[src/rtl/nn_pkg.sv]
// Shared numeric types for the ReLU forward/backward datapath.
// The activation word width and its signed word type live here so both directions agree.
package nn_pkg;

  localparam int W      = 17;
  localparam int ZCNT_W = 8;

  typedef logic signed [W-1:0] data_t;

endpackage

[src/rtl/relu_mask_fifo.sv]
// One-bit-wide FIFO that stores forward ReLU masks until the matching gradient arrives.
// The caller gates push/pop with its own ready terms; this block only stores and counts.
module relu_mask_fifo #(
  parameter int DEPTH = 16
) (
  input  logic                       clk,
  input  logic                       rst_n,
  input  logic                       flush,
  input  logic                       push,
  input  logic                       din,
  input  logic                       pop,
  output logic                       dout,
  output logic [$clog2(DEPTH+1)-1:0] count
);

  localparam int AW = $clog2(DEPTH);

  logic [DEPTH-1:0] mem;
  logic [AW-1:0]    wr_ptr;
  logic [AW-1:0]    rd_ptr;

  // NOTE: the storage array is not reset; validity is tracked by count and the pointers.
  always_ff @(posedge clk) begin
    if (push) mem[wr_ptr] <= din;
  end

  // DEPTH is a power of two, so pointer overflow is the modulo wrap.
  always_ff @(posedge clk) begin
    if (!rst_n || flush) begin
      wr_ptr <= '0;
      rd_ptr <= '0;
      count  <= '0;
    end else begin
      if (push) wr_ptr <= wr_ptr + 1'b1;
      if (pop)  rd_ptr <= rd_ptr + 1'b1;
      case ({push, pop})
        2'b10:   count <= count + 1'b1;
        2'b01:   count <= count - 1'b1;
        default: count <= count;
      endcase
    end
  end

  assign dout = mem[rd_ptr];

endmodule

[src/rtl/relu_backward.sv]
// ReLU backward pass: records the forward sign mask, then gates incoming gradients by it.
// Zero pre-activations pass the gradient, matching the forward ReLU that passes zero.
module relu_backward
  import nn_pkg::ZCNT_W;
#(
  parameter int W     = 17,
  parameter int DEPTH = 16
) (
  input  logic                       clk,
  input  logic                       rst_n,
  input  logic                       fwd_valid,
  output logic                       fwd_ready,
  input  logic signed [W-1:0]        fwd_in,
  input  logic                       bwd_valid,
  output logic                       bwd_ready,
  input  logic signed [W-1:0]        bwd_grad,
  output logic                       out_valid,
  input  logic                       out_ready,
  output logic signed [W-1:0]        out_grad,
  output logic [$clog2(DEPTH+1)-1:0] count,
  output logic [ZCNT_W-1:0]          zeroed_cnt,
  input  logic                       flush
);

  localparam int CW = $clog2(DEPTH+1);

  logic push;
  logic pop;
  logic mask;

  // fwd_ready looks only at registered count, so a same-cycle pop never frees a slot early.
  assign fwd_ready = (count < CW'(DEPTH));
  assign bwd_ready = (count != '0) && (!out_valid || out_ready);
  assign push      = fwd_valid && fwd_ready && !flush;
  assign pop       = bwd_valid && bwd_ready && !flush;

  relu_mask_fifo #(
    .DEPTH (DEPTH)
  ) u_mask_fifo (
    .clk   (clk),
    .rst_n (rst_n),
    .flush (flush),
    .push  (push),
    .din   (~fwd_in[W-1]),
    .pop   (pop),
    .dout  (mask),
    .count (count)
  );

  // NOTE: sequential state uses non-blocking assignments so every register samples pre-edge values.
  always_ff @(posedge clk) begin
    if (!rst_n) begin
      out_valid  <= 1'b0;
      out_grad   <= '0;
      zeroed_cnt <= '0;
    end else if (flush) begin
      out_valid <= 1'b0;
    end else if (pop) begin
      out_valid <= 1'b1;
      out_grad  <= mask ? bwd_grad : '0;
      if (!mask && zeroed_cnt != '1) zeroed_cnt <= zeroed_cnt + 1'b1;
    end else if (out_valid && out_ready) begin
      out_valid <= 1'b0;
    end
  end

endmodule

[config.mk]
export PLATFORM = ihp-sg13g2
export DESIGN_NAME = relu_backward
export DESIGN_NICKNAME = d
export VERILOG_FILES = /design/src/rtl/nn_pkg.sv /design/src/rtl/relu_mask_fifo.sv /design/src/rtl/relu_backward.sv
export SDC_FILE = /design/constraint.sdc
export NUM_CORES = 1
export LEC_CHECK = 0
export BUFFER_PORTS_ARGS = -buffer_cell sg13g2_buf_2
export CAP_MARGIN = 10
export CORE_ASPECT_RATIO = 0.8
export CORE_MARGIN = 18
export CORE_UTILIZATION = 49
export CTS_CLUSTER_DIAMETER = 80
export DETAILED_ROUTE_END_ITERATION = 8
export HOLD_SLACK_MARGIN = 0.02
export PLACE_DENSITY = 0.85
export SYNTH_ARGS = -nofsm -noshare
export SYNTH_HDL_FRONTEND = slang
export SYNTH_SLANG_ARGS = --single-unit
[constraint.sdc]
create_clock -name clk -period 1.2 [get_ports clk]
set_input_delay 0.18 -clock clk [delete_from_list [all_inputs] [get_ports clk]]
set_output_delay 0.18 -clock clk [all_outputs]
set_load 0.02 [all_outputs]
[ihp-sg13g2_excerpts/config.mk]
# Excerpt of ihp-sg13g2/config.mk
# A value set with ?= is a default, which the design's own settings replace.
export DONT_USE_CELLS += \
sg13g2_lgcp_1 \
sg13g2_sighold \
sg13g2_slgcp_1 \
sg13g2_dfrbp_2
export IO_PLACER_V ?= Metal2
export IO_PLACER_H ?= Metal3
export CORE_MARGIN ?= 17.5
export PLACE_DENSITY ?= 0.65
export MIN_ROUTING_LAYER    ?= Metal2
export MAX_ROUTING_LAYER    ?= Metal5
[ihp-sg13g2_excerpts/tech.lef]
# Excerpt of ihp-sg13g2/lef/sg13g2_tech.lef
LAYER Metal1
  TYPE ROUTING ;
  DIRECTION HORIZONTAL ;
  PITCH 0.42 ;
  WIDTH 0.16 ;
END Metal1
LAYER Metal2
  TYPE ROUTING ;
  DIRECTION VERTICAL ;
  PITCH 0.48 ;
  WIDTH 0.20 ;
END Metal2
LAYER Metal3
  TYPE ROUTING ;
  DIRECTION HORIZONTAL ;
  PITCH 0.42 ;
  WIDTH 0.20 ;
END Metal3
LAYER Metal4
  TYPE ROUTING ;
  DIRECTION VERTICAL ;
  PITCH 0.48 ;
  WIDTH 0.20 ;
END Metal4
LAYER Metal5
  TYPE ROUTING ;
  DIRECTION HORIZONTAL ;
  PITCH 0.42 ;
  WIDTH 0.20 ;
END Metal5
# Excerpt of ihp-sg13g2/lef/sg13g2_stdcell.lef
SITE CoreSite
  CLASS CORE ;
  SIZE 0.48 BY 3.78 ;
END CoreSite
[ihp-sg13g2_excerpts/setRC.tcl]
# Excerpt of ihp-sg13g2/setRC.tcl
# kohm/um and pF/um, for estimates until the routed wires are extracted.
set_layer_rc -layer Metal2 -resistance 2.53519E-03 -capacitance 1.69121E-04
set_layer_rc -layer Metal3 -resistance 1.54329E-03 -capacitance 1.82832E-04
set_layer_rc -layer Metal4 -resistance 6.31424E-04 -capacitance 1.66454E-04
set_layer_rc -layer Metal5 -resistance 6.84051E-04 -capacitance 8.57431E-05
set_wire_rc -signal -resistance 2.07259E-03 -capacitance 1.73072E-04
set_wire_rc -clock -resistance 2.48603E-03 -capacitance 1.44812E-04
[ihp-sg13g2_excerpts/cells.lib]
/* An excerpt, not the whole library; the values are those that the flow read. Cells: for some kinds
   of gate, the type with the most total area after synthesis of run 1. Some cells of the worst
   setup path after synthesis of run 1 are included. Some of that path's arcs have their delay
   table, with only the index points near the path's slews and loads. Where several tables fit an
   arc's edges, the slowest sets its delay; tables that set no delay on this path are left out.
   Other cells, attributes and tables are omitted. */
/* ihp-sg13g2/lib/sg13g2_stdcell_typ_1p20V_25C.lib */
library (sg13g2_stdcell_typ_1p20V_25C) {
  delay_model : table_lookup;
  capacitive_load_unit (1,pf);
  leakage_power_unit : "1pW";
  time_unit : "1ns";
  voltage_unit : "1V";
  nom_temperature : 25;
  nom_voltage : 1.2;
  operating_conditions (sg13g2_stdcell_typ_1p20V_25C) {
    process : 1;
    temperature : 25;
    voltage : 1.2;
  }
  lu_table_template (TIMING_DELAY_7x7ds1) {
    variable_1 : input_net_transition;
    variable_2 : total_output_net_capacitance;
  }
  cell (sg13g2_a21oi_1) {
    area : 9.072;
    cell_leakage_power : 114.477;
    pin (Y) {
      direction : "output";
      function : "!((A1*A2)+B1)";
      max_capacitance : 0.3;
      timing () {
        related_pin : "B1";
        timing_sense : negative_unate;
        timing_type : combinational;
        when : "(A1 * !A2)";
        cell_fall (TIMING_DELAY_7x7ds1) {
          index_1 ("0.0186, 0.0966, 0.174");
          index_2 ("0.001, 0.0234");
          values ( \
            "0.0222611, 0.0743531", \
            "0.0440485, 0.120523", \
            "0.0556424, 0.155019" \
          );
        }
      }
    }
    pin (A1) {
      direction : "input";
      capacitance : 0.00301392;
      rise_capacitance : 0.00298592;
      fall_capacitance : 0.00304192;
    }
    pin (A2) {
      direction : "input";
      capacitance : 0.00304949;
      rise_capacitance : 0.00309582;
      fall_capacitance : 0.00300316;
    }
    pin (B1) {
      direction : "input";
      capacitance : 0.00287829;
      rise_capacitance : 0.0029488;
      fall_capacitance : 0.00280779;
    }
  }
  cell (sg13g2_buf_8) {
    area : 23.5872;
    pin (X) {
      direction : "output";
      function : "A";
      max_capacitance : 2.4;
      timing () {
        related_pin : "A";
        timing_sense : positive_unate;
        timing_type : combinational;
        cell_rise (TIMING_DELAY_7x7ds1) {
          index_1 ("0.0186, 0.0966");
          index_2 ("0.001, 0.1872, 0.312");
          values ( \
            "0.0558704, 0.128711, 0.172578", \
            "0.0936785, 0.167695, 0.211413" \
          );
        }
      }
    }
    pin (A) {
      direction : "input";
      capacitance : 0.00856578;
      rise_capacitance : 0.00870885;
      fall_capacitance : 0.00842272;
    }
  }
  cell (sg13g2_dfrbpq_1) {
    area : 48.9888;
    cell_leakage_power : 510.516;
    pin (Q) {
      direction : "output";
      function : "IQ";
      max_capacitance : 0.3;
      timing () {
        related_pin : "CLK";
        timing_sense : non_unate;
        timing_type : rising_edge;
        cell_rise (TIMING_DELAY_7x7ds1) {
          index_1 ("0.0186, 0.0966, 0.174");
          index_2 ("0.039, 0.0648");
          values ( \
            "0.264872, 0.336742", \
            "0.303134, 0.374646", \
            "0.328671, 0.400172" \
          );
        }
      }
    }
    pin (CLK) {
      direction : "input";
      capacitance : 0.00276968;
      rise_capacitance : 0.00296935;
      fall_capacitance : 0.00253673;
    }
    pin (D) {
      direction : "input";
      capacitance : 0.00141962;
      rise_capacitance : 0.00140953;
      fall_capacitance : 0.00142972;
    }
    pin (RESET_B) {
      direction : "input";
      capacitance : 0.00508666;
      rise_capacitance : 0.00509659;
      fall_capacitance : 0.00507838;
    }
    ff (IQ,IQN) {
      clear : "RESET_B'";
      clocked_on : "CLK";
      next_state : "D";
    }
  }
  cell (sg13g2_mux2_1) {
    area : 18.144;
    cell_leakage_power : 246.339;
    pin (X) {
      direction : "output";
      function : "(!S*A0)+(S*A1)";
      max_capacitance : 0.3;
    }
    pin (A0) {
      direction : "input";
      capacitance : 0.00278055;
      rise_capacitance : 0.00282301;
      fall_capacitance : 0.00273808;
    }
    pin (A1) {
      direction : "input";
      capacitance : 0.00288461;
      rise_capacitance : 0.0029269;
      fall_capacitance : 0.00284232;
    }
    pin (S) {
      direction : "input";
      capacitance : 0.00505031;
      rise_capacitance : 0.00509659;
      fall_capacitance : 0.00500403;
    }
  }
  cell (sg13g2_nand2_1) {
    area : 7.2576;
    cell_leakage_power : 81.2456;
    pin (Y) {
      direction : "output";
      function : "!(A*B)";
      max_capacitance : 0.3;
    }
    pin (A) {
      direction : "input";
      capacitance : 0.00288593;
      rise_capacitance : 0.00292764;
      fall_capacitance : 0.00284422;
    }
    pin (B) {
      direction : "input";
      capacitance : 0.00297812;
      rise_capacitance : 0.00309603;
      fall_capacitance : 0.0028602;
    }
  }
  cell (sg13g2_nand2_2) {
    area : 10.8864;
    pin (Y) {
      direction : "output";
      function : "!(A*B)";
      max_capacitance : 0.6;
      timing () {
        related_pin : "B";
        timing_sense : negative_unate;
        timing_type : combinational;
        cell_fall (TIMING_DELAY_7x7ds1) {
          index_1 ("0.174, 0.3294, 0.6408");
          index_2 ("0.001, 0.0468, 0.078");
          values ( \
            "0.0707263, 0.201703, 0.271956", \
            "0.0874377, 0.253501, 0.332187", \
            "0.109149, 0.33448, 0.431088" \
          );
        }
      }
    }
    pin (A) {
      direction : "input";
      capacitance : 0.00559162;
      rise_capacitance : 0.00568422;
      fall_capacitance : 0.00549903;
    }
    pin (B) {
      direction : "input";
      capacitance : 0.00571313;
      rise_capacitance : 0.00595231;
      fall_capacitance : 0.00547395;
    }
  }
  cell (sg13g2_nor3_2) {
    area : 16.3296;
    pin (Y) {
      direction : "output";
      function : "!(A+B+C)";
      max_capacitance : 0.6;
      timing () {
        related_pin : "A";
        timing_sense : negative_unate;
        timing_type : combinational;
        cell_fall (TIMING_DELAY_7x7ds1) {
          index_1 ("0.174, 0.3294");
          index_2 ("0.001, 0.0468");
          values ( \
            "0.0743555, 0.164919", \
            "0.0987933, 0.220839" \
          );
        }
      }
    }
    pin (A) {
      direction : "input";
      capacitance : 0.00575969;
      rise_capacitance : 0.00569391;
      fall_capacitance : 0.00582547;
    }
    pin (B) {
      direction : "input";
      capacitance : 0.0057518;
      rise_capacitance : 0.00575015;
      fall_capacitance : 0.00575344;
    }
    pin (C) {
      direction : "input";
      capacitance : 0.00557185;
      rise_capacitance : 0.00574315;
      fall_capacitance : 0.00540054;
    }
  }
  cell (sg13g2_o21ai_1) {
    area : 9.072;
    pin (Y) {
      direction : "output";
      function : "!((A1+A2)*B1)";
      max_capacitance : 0.3;
      timing () {
        related_pin : "A1";
        timing_sense : negative_unate;
        timing_type : combinational;
        cell_rise (TIMING_DELAY_7x7ds1) {
          index_1 ("0.0186, 0.0966, 0.174");
          index_2 ("0.001, 0.0234");
          values ( \
            "0.0668415, 0.223627", \
            "0.0953483, 0.256032", \
            "0.113884, 0.283765" \
          );
        }
      }
    }
    pin (A1) {
      direction : "input";
      capacitance : 0.00337155;
      rise_capacitance : 0.00346418;
      fall_capacitance : 0.00327892;
    }
    pin (A2) {
      direction : "input";
      capacitance : 0.0033406;
      rise_capacitance : 0.00352754;
      fall_capacitance : 0.00315366;
    }
    pin (B1) {
      direction : "input";
      capacitance : 0.00320963;
      rise_capacitance : 0.00329962;
      fall_capacitance : 0.00311964;
    }
  }
}
Use of the excerpt's cells after synthesis of run 1
{ "synth_cell_usage": {"columns": ["cell", "n", "area_um2"], "rows": [
  ["dfrbpq_1", 55, 2694.4],
  ["mux2_1", 22, 399.2],
  ["nand2_1", 52, 377.4],
  ["a21oi_1", 28, 254.0],
  ["o21ai_1", 14, 127.0],
  ["buf_8", 1, 23.6],
  ["nor3_2", 1, 16.3],
  ["nand2_2", 1, 10.9],
  ["other types (22)", 119, 1186.5],
  ["all cells", 293, 5089.3]
]} }

Cell delays on the worst setup path before layout of run 1
No wires, ideal clock.
{ "synth_path_start": {"path_kind": "reg2reg", "launch_clk_at_ns": 0.0000} }
{ "synth_arcs": {"columns": ["cell", "pins", "edge_in_out", "input_transition_ns", "load_pF", "cell_delay_ns", "out_arrival_ns"], "rows": [
  ["dfrbpq_1", "CLK->Q", "rise->rise", 0.0000, 0.0446, 0.2713, 0.2713],
  ["nor3_2", "A->Y", "rise->fall", 0.1879, 0.0174, 0.1100, 0.3812],
  ["a221oi_1", "B1->Y", "fall->rise", 0.0738, 0.0142, 0.2340, 0.6153],
  ["nand2_2", "B->Y", "rise->fall", 0.2449, 0.0288, 0.1676, 0.7829],
  ["o21ai_1", "A1->Y", "fall->rise", 0.1206, 0.0027, 0.1132, 0.8961],
  ["buf_2", "A->X", "rise->rise", 0.0720, 0.0294, 0.1256, 1.0217],
  ["buf_8", "A->X", "rise->rise", 0.0713, 0.0295, 0.0927, 1.1144],
  ["a21oi_1", "B1->Y", "rise->fall", 0.0304, 0.0014, 0.0266, 1.1410]
]} }
{ "synth_capture": {"arrival_time_ns": 1.1410, "required_ns": 1.0773, "setup_slack_ns": -0.0637} }

==> results, run 1 <==
- Setup repair after global routing could not meet its margin everywhere.
- The reported leakage power is 236 nW.
- The clock passes through at most 2 buffers.
- The checks that failed: setup timing.
- After detailed placement, the total cell area comes to 0.00623 mm².
- Detailed placement ended at an HPWL of 7.46 mm.
- CTS saw 55 sinks.
- Summing every instance area after synthesis gives 0.00509 mm².
- After layout, the minimum clock period comes to 1.27 ns.
- The run finished, with violations left.
- The final number of max-transition violations came to 0.
- From bottom edge to top edge, the die measures 127 µm.
- The total number of tap cells is 0.
- The TritonCTS clock tree is done.
- The number of distinct library cells after synthesis is 30.
- Across the routed clock network, the largest skew measured is 0.00935 ns.
- The detail route stage leaves a number of antenna-violating nets equal to 0.
- The total I/O pin count is 73.
- The congestion estimate from routability-driven global placement came to 0.512.
- The number of max-fanout violations in the final report is 0.
- 0 antenna diodes ended up in the layout.
- In this run the tightest slew margin relative to its limit is 90.3%.
- The number of antenna violations at the first check in global routing was 0.
- The via count of the first global-routing pass is 2522.
- Entering global routing, the biggest net connects 9 pins.
- Setup slack on the critical path of the routed design comes to -0.0718 ns.
- After the first detailed-routing iteration, the DRC count stood at 95.
- Per report_power, the combinational group accounts for 6.6% of the total.
- Before antenna repair, the detailed router went through 4 iterations.
- The flop and latch count out of synthesis is 55.
- Max-cap violations in this run came to 0.
- Dividing the synthesized area by the synthesized cell count gives 17.4 µm².
- The share of the Yosys chip area taken by registers is 52.9%.
- The total length of routed wires is 9.75 mm.
- Global routing finished with a remaining overflow of 0.
- The multiplexer area fraction after synthesis is 9.34%.
- The area of the core region is 0.00985 mm².
- The total of buffers placed on input and output ports is 56.
- The synthesized netlist devotes 21.3% of its cell area to simple gates.
- The design internal power is 2.95 mW.
- In this run switching power makes up 15.4% of total power.
- The worst path arrival time is 1.38 ns.
- The number of placement rows is 23.
- The maximum frequency from static timing analysis is 0.786 GHz.
- The finished cells cover 0.00668 mm².
- The number of hold buffers added after CTS was 0.
- The worst setup path is launched from a register.
- The post-route setup TNS is -1.41 ns.
- The post-synthesis xor/xnor area fraction is 1.71%.
- For the worst-skew pair, the clock arrives at the later sink with an insertion delay of 0.24 ns.
- The final hold violation count was 0.
- CTS built an H-tree with a depth of 3.
- The horizontal extent of the die is 150 µm.
- Prior to clock tree synthesis, the placed netlist has a worst setup slack of -0.0990 ns.
- Setup violations remaining at the end of the flow were counted as 24.
- The post-route Metal2 wirelength is 5.35 mm.
- Dividing total power by cell area gives a power density of 521 mW/mm².
- The clock network fraction of design power is 21.2%.
- Registers are responsible for 72.2% of the overall power.
- After synthesis, the largest family of logic cells by area is simple AND/OR/NAND/NOR gates.
- The floorplan die area is 0.0191 mm².
- The worst hold path belongs to the class input pin to register.
- The number of remaining DRC errors is 0.
- In the detailed route, the total length drawn on Metal3 is 4.25 mm.
- For this run, the total global-route usage over all layers was measured as 6.99%.
- The net total in the final layout is 493.
- For this run, the number of Yosys warnings is 1.
- The layout overhead on the synthesized area is 31.3%.
- At the pin with the least slew margin, the transition time is 0.244 ns.
- Buffers inserted during clock tree synthesis total 9.
- In the finished design, the share of the clock period the worst path needs comes to 106%.
- In this run the worst path has a maximum fanout of 8.
- Wire segments on Metal4 add up to 151 µm in the final route.
- The analysis attributes to net switching a power of 0.535 mW.
- Data on the critical path is required at its endpoint by 1.31 ns.
- The starting density of the core is 51.7%.
- The critical path in this run is classified as register to register.
- The clock transition at the registers of the reported paths is 0.06 ns.
- Using the TritonRoute via totals, the vias-per-cell ratio works out to 5.21.
- The first global-routing pass estimated 15.2 mm of wire.
- The number of instances in the synthesized netlist is 293.
- The CTS root buffer is sg13g2_buf_4.
- The routed via count is 2385.
- The detail-routed net length per standard cell is 21.3 µm.
- The worst supply voltage drop on vdd is 7.69 mV.
- Cells with a size suffix above 1 make up 25.8% of the layout.
- The share of the synthesized area in compound gates (AO/OA/AOI/OAI) is 9.80%.
- The critical path capture point type is a register.
power by group through the flow:
stage	Combinational (mW)	Clock, mW	Sequential (mW)
6_report	0.230	0.737	2.51
3_3_place_gp	0.197	0	2.55
2_1_floorplan	0.111	0	2.55
4_1_cts	0.210	0.757	2.51
3_5_place_dp	0.205	0	2.55
5_1_grt	0.253	0.832	2.51
cell usage in the layout, fill, tap and decap left out, drive strengths merged:
cell type  count
mux4           2
or3            5
and4           3
a21oi         28
o21ai         14
xnor2          4
buf          125
and2           5
nor3           6
nand2         53
a21o           3
nor2          17
a22oi          2
a221oi         4
mux2          22
tiehi         55
nand2b         8
and3           4
nor2b          8
nand4          3
nor4           1
xor2           2
dfrbpq        55
inv           16
nand3         13
sequential cells by signal, indices dropped and copies added (netlist names):
name	cells
u_mask_fifo.wr_ptr	4
out_valid	1
u_mask_fifo.rd_ptr	4
zeroed_cnt	8
u_mask_fifo.count	5
out_grad	17
u_mask_fifo.mem	16
per-stage QoR:
step | hold slack (ns) | power [mW] | util [%] | instances
final | 0.111 | 3.48 | 67.9 | 458
after global routing | 0.0876 | 3.60 | 67.9 | 458
after CTS | 0.0983 | 3.48 | 66.0 | 450
after detailed placement | 0.286 | 2.76 | 63.2 | 431
after global placement | 0.280 | 2.75 | 63.2 | 431
after floorplan | 0.267 | 2.67 | - | 347
layer usage:
metal	part of all wire (%)	track usage [%]
Metal5	0	0
Metal3	44	11.4
Metal2	55	17.1
Metal4	1.5	0
timing repair:
action,4_1_cts,5_1_grt
endpoints found under the hold margin,0,0
endpoints found under the setup margin,25,39
pin swaps,9,18
setup buffers,3,9
resized for setup,15,21
final cells by class:
type / count / area (µm²)
clock inverters: 1 / 5.44
flip-flops and latches: 55 / 2710
clock buffers: 15 / 174
multi-input cells: 207 / 2260
tie cells: 55 / 399
inverters: 15 / 81.6
fillers: 476 / 3170
repair buffers: 110 / 1050
cells in the mapped netlist (all sizes together):
library cell  instances  area, µm²
nor4                  1       10.9
inv                  15       81.6
o21ai                14        127
and4                  3       43.5
xnor2                 4       58.1
nor2b                 8       72.6
tiehi                 1       7.26
dfrbpq               55       2690
nor2                 17        123
a221oi                4       58.1
a21oi                28        254
xor2                  2       29.0
buf                  15        161
a21o                  3       38.1
nor3                  6       61.7
mux4                  2       76.2
nand2                53        388
mux2                 22        399
nand2b                8       72.6
and2                  5       45.4
a22oi                 2       21.7
or3                   5       63.5
nand4                 3       32.7
and3                  4       50.8
nand3                13        118
path summary, 6_finish.rpt:
check / slack, ns / cells past startpoint / end / start
min reg2reg: 0.30 / 2 / out_grad[6] / out_grad[6]
min: 0.11 / 3 / out_grad[6] / bwd_grad[6]
max reg2reg: -0.07 / 8 / out_grad[13] / u_mask_fifo.rd_ptr[1]
max: -0.07 / 8 / out_grad[13] / u_mask_fifo.rd_ptr[1]
critical path: stages, from the launching register on:
cell,delay (ns)
sg13g2_dfrbpq_2,0.22
sg13g2_buf_8,0.08
sg13g2_and2_1,0.08
sg13g2_a221oi_1,0.17
sg13g2_a22oi_1,0.18
sg13g2_o21ai_1,0.14
sg13g2_buf_4,0.14
sg13g2_buf_8,0.09
sg13g2_a21oi_2,0.03
logic make-up (layout without fill, tap and decap cells):
group	after synthesis	count (layout)
simple gates	126	126
other cells	1	55
xor+xnor	6	6
mux	24	24
flops	55	55
compound gates	51	51
buf+inv	30	141
(Power assumes the default switching activity.)
==> run 2: changes to the inputs <==
CTS_BUF_LIST = sg13g2_buf_16   (was unset)
SKIP_LAST_GASP = 1   (was unset)
==> results, run 2 (same netlist as run 1, synthesis figures left out) <==
- The largest registers in the layout are out_grad (17), u_mask_fifo.mem (16), zeroed_cnt (8).
- In this run the critical register-to-register path is captured at out_grad[13].
- The worst path arrival time was 1.28 ns (-0.10 ns).
- The area of the core region is 0.00985 mm² (unchanged).
- The end-of-flow core utilization is 70.5% (+2.7 points).
- The detailed-route vias per instance is 5.31 (+2.0%).
- The final hold violation count was 0 (unchanged).
- The clock latency reported for the late side of the worst-skew pair is 0.16 ns (-0.08 ns).
- The via count of the first global-routing pass is 2569 (+1.9%).
- The launch instance of the worst register-to-register path is u_mask_fifo.rd_ptr[1].
- The number of failing setup endpoints in the final timing report is 23 (-4.2%).
- Counting stages on the worst path, the most repeated cell is sg13g2_buf_8.
- The setup path with the least slack is of type register to register.
- The largest buffer count on any clock path came to 2 (unchanged).
- TritonCTS built the clock tree.
- The final number of max-transition violations came to 0 (unchanged).
- The detail-routed net length per standard cell was 21.8 µm (+2.4%).
- The number of placed instances, taps included came to 431 (unchanged).
- The max-cap check violation count was 0 (unchanged).
- The clock buffer count from CTS was 9 (unchanged).
- The floorplan die area was 0.0191 mm² (unchanged).
- The period utilization is 104% (-2.5 points).
- The H-tree depth reported by CTS is 3 (unchanged).
- The number of nets with antenna violations after detailed routing came to 0 (unchanged).
- The setup slack of the critical path after layout was -0.0421 ns (+0.0296 ns).
- The critical path capture point type is a register.
- The power density of the placed cells came to 635 mW/mm² (+22%).
- The violation count after the first detailed-route iteration is 115 (+21%).
- The number of sinks driven by the clock tree is 55 (unchanged).
- The relative slew slack was 90.4% (+0.11 points).
- The path with the worst hold slack has its endpoint at out_grad[2].
- The total of buffers placed on input and output ports is 56 (unchanged).
- The slew at the pin closest to its max-slew limit is 0.241 ns (-0.00283 ns).
- The clock transition at the registers of the reported paths is 0.03 ns (-0.03 ns).
- The final critical delay including setup and external delays came to 1.24 ns (-0.0296 ns).
- The HPWL reported at the end of detailed placement was 7.46 mm (unchanged).
- The critical path goes through buf_8 > and2_1 > a221oi_1 > a22oi_1 > o21ai_1 > buf_4 > buf_8 > a21oi_2.
- The cell area after layout is 0.00694 mm² (+3.9%).
- The count of non-filler cells in the finished layout is 458 (unchanged).
- The total length of routed wires is 9.99 mm (+2.4%).
- The total routing usage reported by global routing is 7.35% (+0.36 points).
- The peak fanout along the critical path is 8 (unchanged).
- The instance area at placement is 0.00623 mm² (unchanged).
- The count of cells along the worst hold path is 3 (unchanged).
- Among all stages on the critical path, the largest delay is contributed by sg13g2_dfrbpq_2.
- The run finished, with violations left.
- The endpoint required time on the critical path was 1.24 ns (-0.07 ns).
- The number of flip-flops under the largest register name is 17 (unchanged).
- The tree is rooted in a sg13g2_buf_16.
- The horizontal extent of the die is 150 µm (unchanged).
- The antenna diode instance count is 0 (unchanged).
- The maximum frequency from static timing analysis is 0.805 GHz (+2.4%).
- The number of max-fanout violations in the final report is 0 (unchanged).
- In the layout the commonest cells are 69 x sg13g2_buf_2, 55 x sg13g2_tiehi, 51 x sg13g2_nand2_1.
- The maximum clock skew at final layout came to 0.00240 ns (-0.00695 ns).
- The layout overhead on the synthesized area is 36.4%.
- Setup repair after global routing could not meet its margin everywhere.
- The final reports fail on setup timing.
- The reported leakage power is 231 nW (-1.9%).
- The die span in y was 127 µm (unchanged).
- The number of placement rows came to 23 (unchanged).
- The register with the most flip-flops in the final layout is out_grad.
- The routed via count is 2433 (+2.0%).
- The starting density of the core is 51.7% (unchanged).
- The net total in the final layout is 493 (unchanged).
- The leading cell type in the layout, fill and taps excluded is sg13g2_buf_2.
- The path type of the worst min-delay path is input pin to register.
- The largest net degree at the start of global routing is 9 (unchanged).
- The logic depth of the worst register-to-register path is 8 (unchanged).
- The total number of tap cells is 0 (unchanged).
- The worst supply voltage drop on vdd is 11.3 mV (+47%).
- The wire length of the first global-routing pass is 15.8 mm (+3.8%).
- The number of antenna violations at the first check in global routing is 0 (unchanged).
- The overflow left after global routing is 0 (unchanged).
- The setup slack on the worst flop-to-flop path is -0.04 ns (+0.03 ns).
- The maximum single-stage delay on the critical path is 0.21 ns (about the same).
- The total I/O pin count is 73 (unchanged).
- The number of remaining DRC errors is 0 (unchanged).
- The proportion of layout cells with a drive suffix above 1 is 25.5% (-0.22 points).
- The routability congestion estimate from global placement is 0.512 (unchanged).
- STA classifies the critical path startpoint as a register.
- The launch instance of the worst min-delay path is bwd_grad[2].
- The first-pass detailed-route iteration total came to 4 (unchanged).
-- run 2: cell count changes in the layout (fill, tap and decap cells not counted), sizes merged --
cell / before / now
buf: 125 / 119
inv: 16 / 22
-- run 2: worst max-delay path by stage --
stage / start / end / slack [ns] / depth (start not counted)
after floorplan: u_mask_fifo.count[0] / out_grad[10] / 0.002 / 7
after global placement: u_mask_fifo.rd_ptr[0] / zeroed_cnt[2] / -0.05 / 7
after detailed placement: u_mask_fifo.rd_ptr[0] / zeroed_cnt[2] / -0.1 / 7
after CTS: u_mask_fifo.rd_ptr[2] / zeroed_cnt[6] / -0.04 / 7
after global routing: u_mask_fifo.rd_ptr[2] / zeroed_cnt[2] / -0.13 / 7
final: u_mask_fifo.rd_ptr[1] / out_grad[13] / -0.04 / 8
-- run 2: final cells by class --
class | instances | area (µm²)
clock inverters | 7 | 38.1
clock buffers | 9 | 408
tie cells | 55 | 399
inverters | 15 | 81.6
fillers | 444 | 2900
multi-input cells | 207 | 2260
repair buffers | 110 | 1050
flip-flops and latches | 55 | 2710
-- run 2: metrics by stage --
step / setup TNS [ns] / hold WS [ns] / worst slack (ns) / total power, mW
floorplan: 0 / 0.267 / 0.00194 / 2.67
global placement: -0.694 / 0.280 / -0.0550 / 2.75
detailed placement: -1.47 / 0.286 / -0.0990 / 2.76
CTS: -0.828 / 0.176 / -0.0441 / 4.41
global route: -2.66 / 0.182 / -0.128 / 4.53
finish: -0.666 / 0.189 / -0.0421 / 4.41
-- run 2: critical path: cells and delay by family (launching register included) --
kind / cells / cell delay [ns]
simple gates: 1 / 0.08
compound gates: 4 / 0.50
buf+inv: 3 / 0.33
flops: 1 / 0.21
-- run 2: report_power, final --
part	switching, mW	internal, mW
logic	0.123	0.106
clock network	0.538	1.11
registers	0.0105	2.52
total	0.671	3.74
-- run 2: repair_timing --
item | CTS | global route
gates resized for setup | 18 | 18
hold buffers | 0 | 0
endpoints found under the setup margin | 25 | 36
pin swaps | 7 | 19
setup buffers | 4 | 8
-- run 2: routing by layer --
layer	routed length, µm	track usage, %
Metal4	345	0
Metal2	5300	18.5
Metal3	4350	11.7
Metal5	0	0
==> run 3: changes to the inputs <==
CELL_PAD_IN_SITES_DETAIL_PLACEMENT = 1   (was unset)
CELL_PAD_IN_SITES_GLOBAL_PLACEMENT = 1   (was unset)
CORE_UTILIZATION = 39   (was 49)
==> results, run 3 (same netlist as run 1, synthesis figures left out) <==
- The run finished, with violations left.
- The checks that failed: setup timing.
- The logic depth of the worst setup path including buffers was 8 (unchanged).
- The final hold violation count is 0 (unchanged).
- The slew at the pin closest to its max-slew limit came to 0.281 ns (+0.0404 ns).
- The number of failing setup endpoints in the final timing report came to 24 (+4.3%).
- The TritonCTS clock tree is done.
- The horizontal extent of the die is 164 µm (+9.2%).
- The detail-routed net length per standard cell came to 23.8 µm (+9.2%).
- The power density of the placed cells is 639 mW/mm² (+0.60%).
- For this design, the slowest cell found on the critical path is sg13g2_dfrbpq_2.
- The worst supply voltage drop on vdd came to 6.39 mV (-43%).
- The floorplan die area is 0.0226 mm² (+19%).
- The path with the worst hold slack has its endpoint at out_grad[7].
- The endpoint required time on the critical path is 1.24 ns (about the same).
- In this design, the largest share of critical-path delay is due to compound AO/OA/AOI/OAI gates.
- The clock latency reported for the late side of the worst-skew pair was 0.16 ns (about the same).
- The routability congestion estimate from global placement came to 0.504 (-1.6%).
- The CTS root buffer is sg13g2_buf_16.
- The number of sinks driven by the clock tree is 55 (unchanged).
- The post-route setup TNS was -1.13 ns (-0.469 ns).
- The reported leakage power was 341 nW (+47%).
- The maximum single-stage delay on the critical path is 0.20 ns (about the same).
- The number of nets with antenna violations after detailed routing is 0 (unchanged).
- The proportion of layout cells with a drive suffix above 1 is 24.3% (-1.2 points).
- The number of flip-flops under the largest register name is 17 (unchanged).
- The overflow left after global routing is 0 (unchanged).
- The via count of the first global-routing pass is 2643 (+2.9%).
- The number of remaining DRC errors is 0 (unchanged).
- The HPWL reported at the end of detailed placement is 8.37 mm (+12%).
- The maximum frequency from static timing analysis is 0.790 GHz (-1.9%).
- The switching power total is 0.682 mW (+1.6%).
- The fraction of power spent switching nets is 15.5% (+0.23 points).
- The number of antenna violations at the first check in global routing came to 0 (unchanged).
- The clock buffer count from CTS is 9 (unchanged).
- The count of cells along the worst hold path is 3 (unchanged).
- The total buffers and inverters traversed by the critical path is 3 (unchanged).
- The final number of max-transition violations is 0 (unchanged).
- The top cell types in the final layout, fill and taps aside, are 67 x sg13g2_buf_2, 55 x sg13g2_tiehi, 52 x sg13g2_nand2_1.
- The H-tree depth reported by CTS is 3 (unchanged).
- The worst path arrival time came to 1.31 ns (+0.03 ns).
- The largest net degree at the start of global routing is 9 (unchanged).
- The launch instance of the worst min-delay path is bwd_grad[7].
- The net total in the final layout was 491 (-0.41%).
- The maximum clock skew at final layout was 0.00274 ns (+0.000335 ns).
- The detailed-route vias per instance is 5.46 (+2.9%).
- The antenna diode instance count is 0 (unchanged).
- The final critical delay including setup and external delays is 1.27 ns (+0.0244 ns).
- The total routing usage reported by global routing is 6.64% (-0.71 points).
- The largest buffer count on any clock path is 2 (unchanged).
- The die span in y was 138 µm (+8.7%).
- The multi-input logic area came to 0.00224 mm² (-0.89%).
- The relative slew slack was 88.8% (-1.6 points).
- The number of placement rows is 26 (+13%).
- The cell area after layout was 0.00691 mm² (-0.50%).
- The sequential share of power came to 57.4% (about the same).
- The routed via count is 2492 (+2.4%).
- The register with the most flip-flops is out_grad.
- The peak fanout along the critical path is 8 (unchanged).
- The max-cap check violation count is 0 (unchanged).
- The area of the core region was 0.0125 mm² (+27%).
- The signal on the critical path passes through mux2_1 > a221oi_1 > a22oi_1 > buf_4 > o21ai_1 > buf_2 > buf_8 > a21oi_2.
- The setup slack on the worst flop-to-flop path is -0.07 ns (-0.02 ns).
- The number of max-fanout violations in the final report is 0 (unchanged).
- The first-pass detailed-route iteration total is 4 (unchanged).
- Setup repair after global routing could not meet its margin everywhere.
- The wire length of the first global-routing pass is 17.0 mm (+8.0%).
- The starting density of the core is 40.7% (-11 points).
- The logic depth of the worst register-to-register path is 8 (unchanged).
- The total power of the final layout is 4.41 mW (+0.10%).
- The path class of the tightest hold or removal check is input pin to register.
- The total of buffers placed on input and output ports is 56 (unchanged).
- The instance area at placement is 0.00619 mm² (-0.58%).
- STA classifies the critical path startpoint as a register.
- The design internal power is 3.73 mW (-0.17%).
- The violation count after the first detailed-route iteration was 121 (+5.2%).
- The critical path class is register to register.
- The number of fill cells in the layout is 861 (+94%).
- In the final layout, the registers with the most flip-flops are out_grad (17), u_mask_fifo.mem (16), zeroed_cnt (8).
- The launch instance of the worst register-to-register path is u_mask_fifo.rd_ptr[2].
- From synthesis to final layout, the design area changed by 35.8%.
- The setup slack of the critical path after layout is -0.0666 ns (-0.0244 ns).
- The worst setup path is captured at a register.
- The register area is 0.00271 mm² (unchanged).
- The logic gate share of total power is 5.1% (about the same).
- Leaving out fill and tap cells, the most frequent cell in the layout is sg13g2_buf_2.
- The worst register-to-register path ends at out_grad[9].
- The period utilization came to 106% (+2.0 points).
- The total I/O pin count came to 73 (unchanged).
- The clock network fraction of design power came to 37.5% (+0.2 points).
- The total length of routed wires is 10.9 mm (+8.7%).
- The cts-stage hold buffer count is 0 (unchanged).
- The clock transition at the registers of the reported paths was 0.03 ns (about the same).
- The total number of tap cells is 0 (unchanged).
==> run 3: cell types whose count changed in the layout (fill, tap and decap cells not counted), sizes merged <==
cell	before	now
buf	119	117
==> run 3: final cells by class <==
class	count	share of cell area (%)
Inverter	15	1.18
Sequential cell	55	39.2
Multi-Input combinational cell	207	32.4
Clock inverter	7	0.551
Timing Repair Buffer	108	15.0
Tie cell	55	5.78
Clock buffer	9	5.91
==> run 3: timing repair <==
action,in CTS,in global routing
setup endpoints to repair,28,30
gates resized for setup,16,13
gates cloned,0,0
setup buffers,5,5
hold endpoints to repair,0,0
pin swaps,7,7
==> run 3: per-stage QoR <==
stage / setup WS [ns] / hold WS (ns) / utilization, % / cells
global placement: -0.0538 / 0.280 / 49.5 / 430
detailed placement: -0.202 / 0.292 / 49.5 / 430
finish: -0.0666 / 0.190 / 55.3 / 456
global route: -0.145 / 0.175 / 55.3 / 456
floorplan: 0.00194 / 0.267 / - / 347
CTS: -0.0502 / 0.176 / 54.0 / 451
==> run 3: worst max path at each step <==
stage	start	to	slack, ns
2_1_floorplan	u_mask_fifo.count[0]	out_grad[10]	0.002
3_3_place_gp	u_mask_fifo.rd_ptr[0]	zeroed_cnt[4]	-0.05
3_5_place_dp	u_mask_fifo.rd_ptr[0]	out_grad[6]	-0.20
4_1_cts	u_mask_fifo.rd_ptr[2]	out_grad[16]	-0.05
5_1_grt	u_mask_fifo.rd_ptr[0]	zeroed_cnt[5]	-0.15
6_report	u_mask_fifo.rd_ptr[2]	out_grad[9]	-0.07
==> run 3: routing by layer <==
layer	wire, µm	vias to the layer above	part of all wire [%]	GRT usage [%]
Metal1	-	1313	-	-
Metal2	6170	1144	57	17.3
Metal3	4460	35	41	9.87
Metal4	236	0	2.2	0.199
Metal5	0	-	0	0
==> run 3: worst min-delay path: stages <==
cell	delay, ns
sg13g2_buf_2	0.06
sg13g2_nand2_1	0.03
sg13g2_a21oi_1	0.05
==> run 3: power groups by stage <==
stage | clock, mW | sequential (mW) | combinational, mW
CTS | 1.68 | 2.53 | 0.206
finish | 1.65 | 2.53 | 0.224
global route | 1.76 | 2.53 | 0.248
floorplan | 0 | 2.55 | 0.111
global placement | 0 | 2.55 | 0.184
detailed placement | 0 | 2.55 | 0.191
